$ cat src/rtl/cnt_job_pkg.sv
// Shared types and default parameters for the counter job sequencer.
// Imported by cnt_job_fifo and cnt_job_master.
package cnt_job_pkg;

    localparam int DWIDTH_DEF  = 7;
    localparam int DEPTH_DEF   = 4;
    localparam int CWIDTH_DEF  = 16;
    localparam int TIMEOUT_DEF = 256;

    typedef enum logic [1:0] {
        S_IDLE  = 2'd0,
        S_ISSUE = 2'd1,
        S_WAIT  = 2'd2,
        S_DONE  = 2'd3
    } state_t;

endpackage

$ cat src/rtl/cnt_job_fifo.sv
// Synchronous job FIFO with a registered occupancy count; first-word
// fall-through read of the head entry.
module cnt_job_fifo
    import cnt_job_pkg::*;
#(
    parameter int DWIDTH = DWIDTH_DEF,
    parameter int DEPTH  = DEPTH_DEF
) (
    input  logic                         clk,
    input  logic                         rst,
    input  logic                         push,
    input  logic [DWIDTH-1:0]            push_data,
    input  logic                         pop,
    output logic [DWIDTH-1:0]            pop_data,
    output logic                         full,
    output logic                         empty,
    output logic [$clog2(DEPTH+1)-1:0]   count
);

    localparam int AW = $clog2(DEPTH);
    localparam int CW = $clog2(DEPTH + 1);

    if ((DEPTH < 2) || ((DEPTH & (DEPTH - 1)) != 0)) begin : g_bad_depth
        $error("cnt_job_fifo: DEPTH must be a power of two and at least 2");
    end

    logic [DWIDTH-1:0] mem [DEPTH];
    logic [AW-1:0]     wr_ptr;
    logic [AW-1:0]     rd_ptr;
    logic              do_push;
    logic              do_pop;

    // A push is refused while full even if a pop happens in the same cycle.
    assign full     = (count == CW'(DEPTH));
    assign empty    = (count == '0);
    assign do_push  = push && !full;
    assign do_pop   = pop && !empty;
    assign pop_data = mem[rd_ptr];

    // NOTE: storage carries no reset; only pointers and count define validity,
    // which keeps the array a plain RAM with no reset fan-out.
    always_ff @(posedge clk) begin
        if (do_push) begin
            mem[wr_ptr] <= push_data;
        end
    end

    // NOTE: every sequential assignment uses <= so all registers update from
    // pre-edge values regardless of statement order.
    always_ff @(posedge clk) begin
        if (rst) begin
            wr_ptr <= '0;
            rd_ptr <= '0;
            count  <= '0;
        end else begin
            if (do_push) begin
                wr_ptr <= wr_ptr + 1'b1;
            end
            if (do_pop) begin
                rd_ptr <= rd_ptr + 1'b1;
            end
            case ({do_push, do_pop})
                2'b10:   count <= count + 1'b1;
                2'b01:   count <= count - 1'b1;
                default: count <= count;
            endcase
        end
    end

endmodule

$ cat src/rtl/cnt_job_master.sv
// Initiator for the counter start/done handshake: queues jobs, issues them,
// measures completion time. Optional watchdog: define CNT_JOB_TIMEOUT_EN.
module cnt_job_master
    import cnt_job_pkg::*;
#(
    parameter int DWIDTH  = DWIDTH_DEF,
    parameter int DEPTH   = DEPTH_DEF,
    parameter int CWIDTH  = CWIDTH_DEF,
    parameter int TIMEOUT = TIMEOUT_DEF
) (
    input  logic              clk,
    input  logic              rst,
    input  logic              job_valid_i,
    input  logic [DWIDTH-1:0] job_val_i,
    output logic              job_ready_o,
    output logic              start_o,
    output logic [DWIDTH-1:0] cnt_val_o,
    input  logic              done_i,
    output logic              busy_o,
    output logic              res_valid_o,
    output logic [DWIDTH-1:0] res_val_o,
    output logic [CWIDTH-1:0] res_cycles_o,
    output logic              err_o
);

    if ((TIMEOUT < 2) || (CWIDTH < 31 && TIMEOUT >= (1 << CWIDTH))) begin : g_bad_timeout
        $error("cnt_job_master: TIMEOUT must be at least 2 and fit in CWIDTH bits");
    end

    state_t                     state;
    state_t                     state_next;
    logic                       fifo_pop;
    logic                       fifo_full;
    logic                       fifo_empty;
    logic [DWIDTH-1:0]          fifo_data;
    logic [$clog2(DEPTH+1)-1:0] unused_fifo_count;

    logic [DWIDTH-1:0]          job_val;
    logic [CWIDTH-1:0]          cyc;
    logic [CWIDTH-1:0]          cyc_inc;
    logic [CWIDTH-1:0]          res_cycles;
    logic                       seen_low;
    logic                       done_accept;
    logic                       timeout_hit;

    cnt_job_fifo #(
        .DWIDTH (DWIDTH),
        .DEPTH  (DEPTH)
    ) u_fifo (
        .clk       (clk),
        .rst       (rst),
        .push      (job_valid_i),
        .push_data (job_val_i),
        .pop       (fifo_pop),
        .pop_data  (fifo_data),
        .full      (fifo_full),
        .empty     (fifo_empty),
        .count     (unused_fifo_count)
    );

    assign job_ready_o = !fifo_full;

    // Saturating elapsed-cycle count for the current WAIT cycle.
    assign cyc_inc = (cyc == '1) ? cyc : cyc + 1'b1;

    // A done level left over from the previous job must drop once before it counts.
    assign done_accept = (state == S_WAIT) && done_i && seen_low;

`ifdef CNT_JOB_TIMEOUT_EN
    assign timeout_hit = (state == S_WAIT) && !done_accept && (cyc_inc >= CWIDTH'(TIMEOUT));
`else
    assign timeout_hit = 1'b0;
`endif

    always_ff @(posedge clk) begin
        if (rst) begin
            state <= S_IDLE;
        end else begin
            state <= state_next;
        end
    end

    // NOTE: each always_comb output gets a default first, so no path can
    // leave it unassigned and infer a latch.
    always_comb begin
        state_next = state;
        unique case (state)
            S_IDLE:  if (!fifo_empty) state_next = S_ISSUE;
            S_ISSUE: state_next = S_WAIT;
            S_WAIT:  if (done_accept || timeout_hit) state_next = S_DONE;
            S_DONE:  state_next = S_IDLE;
            default: state_next = S_IDLE;
        endcase
    end

    always_comb begin
        start_o     = 1'b0;
        busy_o      = 1'b1;
        res_valid_o = 1'b0;
        fifo_pop    = 1'b0;
        unique case (state)
            S_IDLE: begin
                busy_o   = 1'b0;
                fifo_pop = !fifo_empty;
            end
            S_ISSUE: start_o     = 1'b1;
            S_WAIT:  start_o     = 1'b0;
            S_DONE:  res_valid_o = 1'b1;
            default: busy_o      = 1'b0;
        endcase
    end

    always_ff @(posedge clk) begin
        if (rst) begin
            job_val    <= '0;
            cyc        <= '0;
            seen_low   <= 1'b0;
            res_cycles <= '0;
        end else begin
            case (state)
                S_IDLE: begin
                    if (!fifo_empty) begin
                        job_val  <= fifo_data;
                        cyc      <= '0;
                        seen_low <= 1'b0;
                    end
                end
                S_WAIT: begin
                    cyc <= cyc_inc;
                    if (!done_i) begin
                        seen_low <= 1'b1;
                    end
                    if (state_next == S_DONE) begin
                        res_cycles <= cyc_inc;
                    end
                end
                default: begin
                    cyc <= cyc;
                end
            endcase
        end
    end

    assign cnt_val_o    = job_val;
    assign res_val_o    = job_val;
    assign res_cycles_o = res_cycles;

`ifdef CNT_JOB_TIMEOUT_EN
    logic err_q;

    always_ff @(posedge clk) begin
        if (rst) begin
            err_q <= 1'b0;
        end else if (state == S_WAIT && state_next == S_DONE) begin
            err_q <= timeout_hit;
        end
    end

    assign err_o = err_q;
`else
    assign err_o = 1'b0;
`endif

endmodule

$ cat config.mk
export PLATFORM = ihp-sg13g2
export DESIGN_NAME = cnt_job_master
export DESIGN_NICKNAME = d
export VERILOG_FILES = /design/src/rtl/cnt_job_pkg.sv /design/src/rtl/cnt_job_fifo.sv /design/src/rtl/cnt_job_master.sv
export SDC_FILE = /design/constraint.sdc
export NUM_CORES = 1
export LEC_CHECK = 0
export BUFFER_PORTS_ARGS = -buffer_cell sg13g2_buf_2
export CAP_MARGIN = 10
export CORE_ASPECT_RATIO = 2
export CORE_MARGIN = 20
export CORE_UTILIZATION = 59
export CTS_BUF_LIST = sg13g2_buf_2
export CTS_CLUSTER_SIZE = 4
export DETAILED_ROUTE_END_ITERATION = 8
export GPL_TIMING_DRIVEN = 0
export MAX_ROUTING_LAYER = Metal4
export PLACE_DENSITY_LB_ADDON = 0.05
export SYNTH_ARGS = -nofsm -noshare
export SYNTH_HDL_FRONTEND = slang
export SYNTH_SLANG_ARGS = --single-unit
$ cat constraint.sdc
create_clock -name clk -period 1.4 [get_ports clk]
set_clock_uncertainty 0.1 [all_clocks]
set_input_delay 0.07 -clock clk [delete_from_list [all_inputs] [get_ports clk]]
set_output_delay 0.07 -clock clk [all_outputs]
set_load 0.005 [all_outputs]
==> reports/qor.txt, run 1 <==
Status -> finished, violations left
Failing checks -> fanout limit
Synth Register Bits -> 77
Core area -> 11300 µm²
Critical Path RT -> 1510 ps
Initial antenna violation count -> 0
Final Total Pwr -> 5.58 mW
Worst slew pin tran -> 367 ps
Post-synth top area share -> 0.542
Wire per inst -> 24.0 µm
FMAX -> 0.716 GHz
Top Ports -> 46
Worst setup EP type -> flip-flop
TritonRoute pass-1 iters -> 4
Starting Density -> 0.619
Crit path max fanout -> 8
RSZ-0062 raised after global routing -> true
CP arrival -> 1510 ps
Post-synthesis sequential area ratio -> 0.542
CTS tree -> built
Area of the multi-input gates -> 2890 µm²
Vias -> 3255
DRC Markers -> 0
Mapped Cells -> 380
Total CTS buffers -> 17
Synth cell types -> 33
Area Growth Syn to Fin -> 24.9%
Pin count of the biggest net entering global routing -> 17
Nets -> 575
Largest stage delay on the critical path -> 230 ps
DR WL Metal4 -> 976 µm
Synthesized area -> 6970 µm²
Net Switching -> 1.27 mW
Maximum VDD drop -> 7.07 mV
Crit path time final -> 1400 ps
Cell Rows -> 39
Area leader, netlist -> dfrbpq_1
Internal -> 4.32 mW
Count leader, synth -> dfrbpq_1
Sequential power share -> 0.642
Worst slew margin -> 0.854
Clock power frac -> 0.126
WHS -> 204 ps
Clock tree buffer depth -> 2
Crit path kind -> flip-flop to flip-flop
Pleak -> 211 nW
WL Metal2 -> 8300 µm
Synth cell count leaders -> 77 x dfrbpq_1, 41 x a21oi_1, 33 x nor2_1, 31 x o21ai_1, 30 x nand2_1
Period utilization -> 0.997
Fin util -> 0.773
Comb pwr share -> 0.232
Placed insts -> 516
Post-synth top flop -> dfrbpq_1
Maxcap violations -> 0
Finish-stage setup viols -> 0
Via density -> 5.76
First-pass GRT wire length -> 21100 µm
# port buffers -> 43
Antenna-violating nets left -> 0
Total track usage -> 0.121
Final instance area -> 8700 µm²
Final hold violation count -> 0
Share of cells above drive strength 1 -> 0.173
Syn_area_per_cell -> 18.3 µm²
Reg clk slew, reported paths -> 70 ps
Non-filler cells, final -> 565
Tapcells -> 0
Hold Path Class -> flip-flop to flip-flop
Initial DRC Count -> 244
Switching share of total power -> 0.227
Detailed Place HPWL -> 10300 µm
Synth area leaders -> dfrbpq_1 54%, mux2_1 7.6%, a21oi_1 5.3%
Max Slew Vio Count -> 0
Die Wd -> 117 µm
# fillers -> 479
Clock Latency Late Sink -> 340 ps
N_diodes -> 0
Metal3 WL -> 4290 µm
Pwr Density -> 642 nW/µm²
Crit path launch type -> flip-flop
Max-fanout violation count -> 1
Die height -> 194 µm
Clk sinks -> 77
CP delay by family, top -> buffers and inverters
Gr ovfl total -> 0
Root buf cell -> buf_2
Storage cell area -> 3780 µm²
CP cell instances -> and3_1, buf_4, nand4_1, buf_4, nor2_2, buf_8, buf_16, buf_16, o21ai_1, a21oi_1
Vias in the first global route -> 3210
H-tree Lvls -> 4
Buf/Inv on CP -> 5
DP Area -> 8030 µm²
YS warnings -> 1
Post-Route WL -> 13600 µm
Die ar. -> 22600 µm²
Crit-path slowest cell -> dfrbpq_1
Gpl congestion -> 0.603
==> layout make-up <==
type                            count  share of cell area
Sequential cell                    77               0.435
Multi-Input combinational cell    262               0.332
Inverter                            7             0.00438
Clock inverter                      3             0.00188
Buffer                             29              0.0311
Timing Repair Buffer               92               0.113
Clock buffer                       17              0.0177
Tie cell                           78              0.0651
==> worst register-to-register path, stage by stage, from the launching register on <==
cell and delay, ps:
dfrbpq_1 230, and3_1 140, buf_4 110, nand4_1 110, buf_4 110, nor2_2 80
buf_8 110, buf_16 70, buf_16 70, o21ai_1 70, a21oi_1 90
==> power by group through the flow <==
stage | Combinational [mW] | Clock [mW] | Sequential, mW
global route | 1.42 | 0.810 | 3.61
finish | 1.29 | 0.705 | 3.58
floorplan | 0.807 | 0 | 3.57
CTS | 1.26 | 0.725 | 3.58
detailed placement | 1.22 | 0 | 3.63
global placement | 1.12 | 0 | 3.61
==> per-layer routing <==
| layer | up-vias | share of wire | GRT usage |
|---|---|---|---|
| Metal1 | 1679 | - | - |
| Metal2 | 1458 | 0.61 | 0.260 |
| Metal3 | 118 | 0.32 | 0.0989 |
| Metal4 | 0 | 0.072 | 0.0128 |
| Metal5 | - | 0 | - |
==> sequential cells by signal (all words and copies together), names as in the netlist <==
name,flops
u_fifo.mem,28
cyc,16
res_cycles_o,16
cnt_val_o,7
u_fifo.count,3
state,2
u_fifo.rd_ptr,2
u_fifo.wr_ptr,2
seen_low,1
==> final timing paths <==
path                    startpoint                to  slack [ps]  cells past startpoint
setup / recovery            cyc[6]            cyc[5]           4                     10
hold / removal    res_cycles_o[13]  res_cycles_o[13]         200                      2
hold reg to reg   res_cycles_o[13]  res_cycles_o[13]         200                      2
setup reg to reg            cyc[6]            cyc[5]           4                     10
==> cell families (layout without fill, tap and decap cells) <==
family                    count (synthesis)  count (layout)  synth area share
and+or+nand+nor                         140             140             0.175
AOI/OAI and AO/OA                        78              78             0.105
DFF                                      77              77             0.542
buffers and inverters                    39             148            0.0453
muxes                                    36              36             0.114
xor gates and xnor gates                  8               8            0.0167
other                                     2              78           0.00208
==> through the flow <==
stage	setup TNS, ps	setup WS (ps)
after global routing	-641	-77.4
after global placement	-4230	-228
final	0	4.11
after CTS	0	2.58
after detailed placement	-11150	-605
after floorplan	0	93.0
==> what timing repair did <==
| item | CTS | global route |
|---|---|---|
| pin swaps | 3 | 13 |
| resized for setup | 25 | 18 |
| cloned | 0 | 0 |
| setup buffers | 11 | 12 |
| hold endpoints to repair | 41 | 0 |
| endpoints found under the setup margin | 40 | 51 |
| hold buffers | 10 | 0 |
==> cells in the final DEF, fill, tap and decap left out, types with 3 or more instances in the layout <==
| master | count |
|---|---|
| buf_8 | 4 |
| dfrbpq_2 | 7 |
| nor2b_1 | 3 |
| buf_2 | 69 |
| mux2_1 | 29 |
| a21oi_1 | 41 |
| nand3_1 | 13 |
| o21ai_1 | 31 |
| and3_1 | 4 |
| inv_1 | 10 |
| nor4_1 | 5 |
| nand2_1 | 30 |
| and2_1 | 9 |
| buf_1 | 46 |
| mux4_1 | 7 |
| nor3_1 | 13 |
| dfrbpq_1 | 70 |
| dlygate4sd3_1 | 10 |
| nor2_1 | 32 |
| nand2b_1 | 12 |
| tiehi | 77 |
| buf_4 | 7 |
| nand4_1 | 7 |
| xnor2_1 | 6 |
Note: power is estimated with default switching activity, not from simulation.
==> run 2, diff against run 1 <==
--- a/config.mk
+++ b/config.mk
@@ -11,11 +11,10 @@
 export CORE_MARGIN = 20
 export CORE_UTILIZATION = 59
 export CTS_BUF_LIST = sg13g2_buf_2
-export CTS_CLUSTER_SIZE = 4
 export DETAILED_ROUTE_END_ITERATION = 8
 export GPL_TIMING_DRIVEN = 0
 export MAX_ROUTING_LAYER = Metal4
-export PLACE_DENSITY_LB_ADDON = 0.05
+export PLACE_DENSITY = 0.87
 export SYNTH_ARGS = -nofsm -noshare
 export SYNTH_HDL_FRONTEND = slang
 export SYNTH_SLANG_ARGS = --single-unit
==> run 2 against run 1 <==
Against the previous run: the flow finishes with violations (fanout limit, setup timing); combinational power is 3% higher; sequential power hardly changed; sequential share of layout area is 0.098 points lower; non-clock buffer count is 1 higher; sequential cell count stayed put; total power is 0.60% higher; global-route usage is 0.36 points higher; cell area is 0.42% higher; critical endpoint is now cyc[4]; largest cell class unchanged; highest routed layer unchanged.
==> reports/qor.txt, run 2 (same netlist as run 1, synthesis figures left out) <==
Crit path launch type -> flip-flop (unchanged)
CP cell instances -> and3_1, buf_8, nand4_1, buf_2, nor2_2, buf_8, buf_16, buf_16, o21ai_1, a21oi_1 (was and3_1, buf_4, nand4_1, buf_4, nor2_2, buf_8, buf_16, buf_16, o21ai_1, a21oi_1)
Clock tree buffer depth -> 2 (unchanged)
Failing checks -> fanout limit, setup timing (was fanout limit)
Die ar. -> 22600 µm² (unchanged)
Maxcap violations -> 0 (unchanged)
Tapcells -> 0 (unchanged)
Total track usage -> 0.125 (was 0.121)
Critical Path RT -> 1510 ps (about the same)
First-pass GRT wire length -> 21600 µm (was 21100 µm)
Clock Latency Late Sink -> 340 ps (about the same)
Hold path cells -> 2 (unchanged)
Max Slew Vio Count -> 0 (unchanged)
Hold endpoint -> res_cycles_o[13] (unchanged)
Fin util -> 0.777 (was 0.773)
Hold Startpoint -> res_cycles_o[13] (unchanged)
Worst slew pin tran -> 372 ps (was 367 ps)
N_diodes -> 0 (unchanged)
CP arrival -> 1540 ps (was 1510 ps)
Post-Route WL -> 14600 µm (was 13600 µm)
Setup TNS Final -> -27.0 ps (was 0 ps)
Crit path max fanout -> 8 (unchanged)
Final Total Pwr -> 5.62 mW (was 5.58 mW)
Wire per inst -> 25.8 µm (was 24.0 µm)
Final hold violation count -> 0 (unchanged)
Largest stage delay on the critical path -> 240 ps (was 230 ps)
Most common cell after layout, fill and taps aside -> tiehi (unchanged)
Starting Density -> 0.619 (unchanged)
Worst r2r path cells -> 10 (unchanged)
Pin count of the biggest net entering global routing -> 17 (unchanged)
CP delay by family, top -> buffers and inverters (unchanged)
Detailed Place HPWL -> 10600 µm (was 10300 µm)
Via density -> 6.06 (was 5.76)
Die Wd -> 117 µm (unchanged)
Die height -> 194 µm (unchanged)
Initial DRC Count -> 365 (was 244)
Antenna-violating nets left -> 0 (unchanged)
Max reg flops -> 28 (unchanged)
RSZ-0062 raised after global routing -> true (unchanged)
Gpl congestion -> 0.610 (was 0.603)
Worst setup margin -> -27.0 ps (was 4.11 ps)
H-tree Lvls -> 4 (unchanged)
Pleak -> 213 nW (was 211 nW)
Max-fanout violation count -> 1 (unchanged)
DRC Markers -> 0 (unchanged)
Pwr Density -> 643 nW/µm² (was 642 nW/µm²)
Worst R2R Start -> cyc[4] (was cyc[6])
Nets -> 576 (was 575)
Share of cells above drive strength 1 -> 0.184 (was 0.173)
Top reg by flops -> u_fifo.mem (unchanged)
Total CTS buffers -> 17 (unchanged)
Crit path kind -> flip-flop to flip-flop (unchanged)
TritonRoute pass-1 iters -> 4 (unchanged)
Reg clk slew, reported paths -> 70 ps (about the same)
Buf/Inv on CP -> 5 (unchanged)
Vias in the first global route -> 3227 (was 3210)
Flop2flop setup slack -> -30 ps (was 4 ps)
FMAX -> 0.701 GHz (was 0.716 GHz)
Vias -> 3430 (was 3255)
Finish-stage setup viols -> 1 (was 0)
Core area -> 11300 µm² (unchanged)
Gr ovfl total -> 0 (unchanged)
Crit-path slowest cell -> dfrbpq_2 (was dfrbpq_1)
Most frequent cells in the layout -> 77 x tiehi, 70 x buf_2, 66 x dfrbpq_1, 45 x buf_1, 41 x a21oi_1 (was 77 x tiehi, 70 x dfrbpq_1, 69 x buf_2, 46 x buf_1, 41 x a21oi_1)
Root buf cell -> buf_2 (unchanged)
Status -> finished, violations left (unchanged)
Worst slew margin -> 0.852 (was 0.854)
Area Growth Syn to Fin -> 25.4% (was 24.9%)
CTS tree -> built (unchanged)
Cell Rows -> 39 (unchanged)
Initial antenna violation count -> 0 (unchanged)
Maximum VDD drop -> 7.48 mV (was 7.07 mV)
# port buffers -> 43 (unchanged)
Period utilization -> 1.02 (was 0.997)
Crit path time final -> 1430 ps (was 1400 ps)
Hold Path Class -> flip-flop to flip-flop (unchanged)
Top Ports -> 46 (unchanged)
Worst setup EP type -> flip-flop (unchanged)
Clk sinks -> 77 (unchanged)
RR Endpoint -> cyc[4] (was cyc[5])
-- run 2: per-layer routing --
| metal | vias up | wire [µm] | track usage |
|---|---|---|---|
| Metal2 | 1565 | 8070 | 0.266 |
| Metal1 | 1680 | - | - |
| Metal3 | 185 | 4700 | 0.0984 |
| Metal4 | 0 | 1850 | 0.0197 |
| Metal5 | - | 0 | - |
-- run 2: report_power, final --
part           switching [mW]  internal (mW)
clock network           0.463          0.243
logic                   0.673          0.653
registers               0.164           3.42
total                    1.30           4.32
-- run 2: how the worst max path moves through the flow --
stage | startpoint | to | slack, ps | cells after the start
floorplan | cyc[4] | cyc[4] | 90 | 7
global placement | cyc[4] | cyc[7] | -220 | 7
detailed placement | cyc[0] | cyc[5] | -610 | 10
CTS | cyc[0] | cyc[5] | 0.7 | 10
global route | cyc[4] | cyc[4] | -90 | 10
finish | cyc[4] | cyc[4] | -30 | 10
-- run 2: what timing repair did --
item | 4_1_cts | 5_1_grt
hold endpoints to repair | 40 | 0
endpoints found under the setup margin | 41 | 50
pin swaps | 6 | 10
setup buffers | 12 | 16
gates resized for setup | 29 | 20
hold buffers | 10 | 0
-- run 2: per-stage QoR --
step / instance area [µm²] / cells / hold WS, ps / setup slack, ps
6_report: 8740 / 566 / 202 / -27.0
5_1_grt: 8740 / 566 / 171 / -85.5
4_1_cts: 8520 / 555 / 192 / 0.673
3_5_place_dp: 8030 / 516 / 187 / -606
3_3_place_gp: 7910 / 499 / 184 / -222
2_1_floorplan: 7520 / 456 / 99.2 / 93.0
-- run 2: tightest hold or removal path, stage by stage, from the launching register on --
cell and delay (ps):
dfrbpq_1 190, nand2_1 40, a21oi_1 50
-- run 2: final cells by class --
cell class,count,area [µm²]
Sequential cell,77,3790
Multi-Input combinational cell,262,2890
Fill cell,460,2510
Timing Repair Buffer,94,1010
Tie cell,78,566
Buffer,28,272
Clock buffer,17,154
Inverter,7,38.1
Clock inverter,3,16.3
==> run 3, diff against run 2 <==
--- a/config.mk
+++ b/config.mk
@@ -5,6 +5,7 @@
 export SDC_FILE = /design/constraint.sdc
 export NUM_CORES = 1
 export LEC_CHECK = 0
+export ABC_AREA = 1
 export BUFFER_PORTS_ARGS = -buffer_cell sg13g2_buf_2
 export CAP_MARGIN = 10
 export CORE_ASPECT_RATIO = 2
==> run 3 against run 2 <==
Against the previous run: the run still ends with fanout limit, setup timing unresolved; critical path depth increased by 3; combinational power rose by 11%; sequential cell count stayed put; synthesized area down 1.8%; core utilization rose by 0.98 points; largest cell class unchanged; final cell count up 12%; total power increased by 8.6%; cell area rose by 0.62%; largest power group unchanged; fmax down 22%.
==> reports/qor.txt, run 3 <==
Wire per inst -> 22.8 µm (was 25.8 µm)
Worst slew margin -> 0.846 (was 0.852)
N_diodes -> 0 (unchanged)
Reg clk slew, reported paths -> 70 ps (about the same)
Worst slew pin tran -> 386 ps (was 372 ps)
Die height -> 192 µm (was 194 µm)
Vias -> 3500 (was 3430)
Crit path launch type -> flip-flop (unchanged)
Fin util -> 0.786 (was 0.777)
Initial antenna violation count -> 0 (unchanged)
Core area -> 11200 µm² (was 11300 µm²)
Synth Register Bits -> 77 (unchanged)
Worst setup EP type -> flip-flop (unchanged)
Finish-stage setup viols -> 32 (was 1)
Worst setup margin -> -423 ps (was -27.0 ps)
Pwr Density -> 694 nW/µm² (was 643 nW/µm²)
Post-synthesis sequential area ratio -> 0.551 (was 0.542)
Maximum VDD drop -> 6.45 mV (was 7.48 mV)
Area Growth Syn to Fin -> 28.5% (was 25.4%)
Max-fanout violation count -> 1 (unchanged)
Via density -> 5.51 (was 6.06)
CP cell instances -> nand2_2, nor3_2, nand4_1, buf_2, nor3_2, nand4_1, nor3_2, nand3_1, buf_8, buf_16, nand2_2, nand2_2, a21oi_2 (was and3_1, buf_8, nand4_1, buf_2, nor2_2, buf_8, buf_16, buf_16, o21ai_1, a21oi_1)
Clk sinks -> 77 (unchanged)
TritonRoute pass-1 iters -> 4 (unchanged)
Clock power frac -> 0.150 (was 0.126)
Share of cells above drive strength 1 -> 0.254 (was 0.184)
CTS tree -> built (unchanged)
Most frequent cells in the layout -> 79 x buf_2, 77 x tiehi, 72 x dfrbpq_1, 56 x buf_1, 56 x o21ai_1 (was 77 x tiehi, 70 x buf_2, 66 x dfrbpq_1, 45 x buf_1, 41 x a21oi_1)
Post-synth top area share -> 0.551 (was 0.542)
Most common cell after layout, fill and taps aside -> buf_2 (was tiehi)
Critical Path RT -> 1510 ps (about the same)
Final Total Pwr -> 6.10 mW (was 5.62 mW)
Starting Density -> 0.612 (was 0.619)
Clock Latency Late Sink -> 350 ps (was 340 ps)
Gr ovfl total -> 0 (unchanged)
Comb pwr share -> 0.242 (was 0.236)
Die ar. -> 22300 µm² (was 22600 µm²)
Crit path max fanout -> 8 (unchanged)
Gpl congestion -> 0.650 (was 0.610)
Pin count of the biggest net entering global routing -> 17 (unchanged)
Failing checks -> fanout limit, setup timing (unchanged)
# fillers -> 453 (was 460)
Pleak -> 203 nW (was 213 nW)
Synth cell count leaders -> 77 x dfrbpq_1, 66 x nand2_1, 56 x o21ai_1, 48 x nor2_1, 41 x inv_1 (was 77 x dfrbpq_1, 41 x a21oi_1, 33 x nor2_1, 31 x o21ai_1, 30 x nand2_1)
Sequential power share -> 0.608 (was 0.638)
Syn_area_per_cell -> 15.9 µm² (was 18.3 µm²)
Net Switching -> 1.58 mW (was 1.30 mW)
Synthesized area -> 6840 µm² (was 6970 µm²)
Internal -> 4.52 mW (was 4.32 mW)
Post-synth top flop -> dfrbpq_1 (unchanged)
H-tree Lvls -> 4 (unchanged)
Total CTS buffers -> 17 (unchanged)
Mapped Cells -> 430 (was 380)
Antenna-violating nets left -> 0 (unchanged)
CP arrival -> 1930 ps (was 1540 ps)
Crit path kind -> flip-flop to flip-flop (unchanged)
RSZ-0062 raised after global routing -> true (unchanged)
Post-Route WL -> 14500 µm (was 14600 µm)
YS warnings -> 1 (unchanged)
Hold Path Class -> flip-flop to flip-flop (unchanged)
First-pass GRT wire length -> 22200 µm (was 21600 µm)
Synth cell types -> 22 (was 33)
Max reg flops -> 28 (unchanged)
Cell Rows -> 39 (unchanged)
Synth area leaders -> dfrbpq_1 55%, o21ai_1 7.4%, nand2_1 7.0% (was dfrbpq_1 54%, mux2_1 7.6%, a21oi_1 5.3%)
FMAX -> 0.549 GHz (was 0.701 GHz)
Die Wd -> 116 µm (was 117 µm)
Status -> finished, violations left (unchanged)
Initial DRC Count -> 207 (was 365)
Crit path time final -> 1820 ps (was 1430 ps)
Largest stage delay on the critical path -> 210 ps (was 240 ps)
Total track usage -> 0.130 (was 0.125)
Nets -> 633 (was 576)
Tapcells -> 0 (unchanged)
Maxcap violations -> 0 (unchanged)
DRC Markers -> 0 (unchanged)
Period utilization -> 1.30 (was 1.02)
Top Ports -> 46 (unchanged)
Final hold violation count -> 0 (unchanged)
Max Slew Vio Count -> 0 (unchanged)
Setup TNS Final -> -11390 ps (was -27.0 ps)
Count leader, synth -> dfrbpq_1 (unchanged)
Clock tree buffer depth -> 2 (unchanged)
# port buffers -> 43 (unchanged)
Top reg by flops -> u_fifo.mem (unchanged)
Area leader, netlist -> dfrbpq_1 (unchanged)
Vias in the first global route -> 3337 (was 3227)
Switching share of total power -> 0.259 (was 0.231)
Detailed Place HPWL -> 10800 µm (was 10600 µm)
Crit-path slowest cell -> dfrbpq_2 (unchanged)
Root buf cell -> buf_2 (unchanged)
run 3: changes by cell type after synthesis, moves of 7 or more:
cell / previous run / this run
mux4_1: 7 / 0
o21ai_1: 31 / 56
a21oi_2: 1 / 10
a22oi_1: 1 / 8
nand2_1: 30 / 66
a21oi_1: 41 / 28
nor2_1: 33 / 48
inv_1: 7 / 41
and2_1: 9 / 0
mux2_1: 29 / 7
nand2_2: 0 / 21
nand3_1: 13 / 5
run 3: what timing repair did:
| action | 4_1_cts | 5_1_grt |
|---|---|---|
| endpoints found under the hold margin | 39 | 0 |
| setup endpoints to repair | 68 | 56 |
| cloned | 0 | 0 |
| gates resized for setup | 29 | 31 |
| pin swaps | 15 | 19 |
| setup buffers | 22 | 10 |
| hold buffers | 10 | 0 |
run 3: cell families after synthesis:
group	after synthesis	share of synthesized area
muxes	7	0.0186
DFF	77	0.551
buffers and inverters	67	0.0615
other	2	0.00212
and+or+nand+nor	163	0.195
AOI/OAI and AO/OA	102	0.145
xor gates and xnor gates	12	0.0255
run 3: worst max-delay path, delay by kind of cell (launching register included):
kind,cells,cell delay (ps)
buf+inv,3,330
simple gates,9,970
flops,1,210
compound gates,1,70
run 3: stage by stage:
stage	worst slack, ps	hold slack [ps]	area, µm²	cells
final	-423	201	8790	635
after global routing	-534	188	8790	635
after CTS	-435	202	8640	630
after detailed placement	-977	183	7920	566
after global placement	-769	175	7790	549
after floorplan	-375	122	7400	506
run 3: routing by layer:
layer / wire length [µm] / vias to the layer above / GRT usage
Metal1: - / 1767 / -
Metal4: 1400 / 0 / 0.0142
Metal5: 0 / - / -
Metal2: 8650 / 1564 / 0.293
Metal3: 4440 / 169 / 0.0951
run 3: area by class of cell:
type | count | area (µm²) | share of cell area
buffer | 25 | 201 | 0.0229
clock buffer | 29 | 263 | 0.0299
clock inverter | 3 | 16.3 | 0.00186
inverter | 41 | 234 | 0.0266
multi-input combinational | 284 | 2760 | 0.314
sequential | 77 | 3780 | 0.430
tie | 78 | 566 | 0.0644
timing repair buffer | 98 | 973 | 0.111
run 3: power by group through the flow:
stage	sequential [mW]	clock [mW]	combinational (mW)
finish	3.71	0.915	1.47
floorplan	3.71	0	0.848
global route	3.74	1.01	1.64
CTS	3.71	0.921	1.44
detailed placement	3.76	0	1.36
global placement	3.75	0	1.24
run 3: worst paths after layout:
path	endpoint	startpoint	slack, ps	cells past startpoint
setup / recovery	cyc[3]	cyc[1]	-420	13
hold / removal	u_fifo.mem[2][6]	u_fifo.mem[2][6]	200	2
setup reg to reg	cyc[3]	cyc[1]	-420	13
hold reg to reg	u_fifo.mem[2][6]	u_fifo.mem[2][6]	200	2
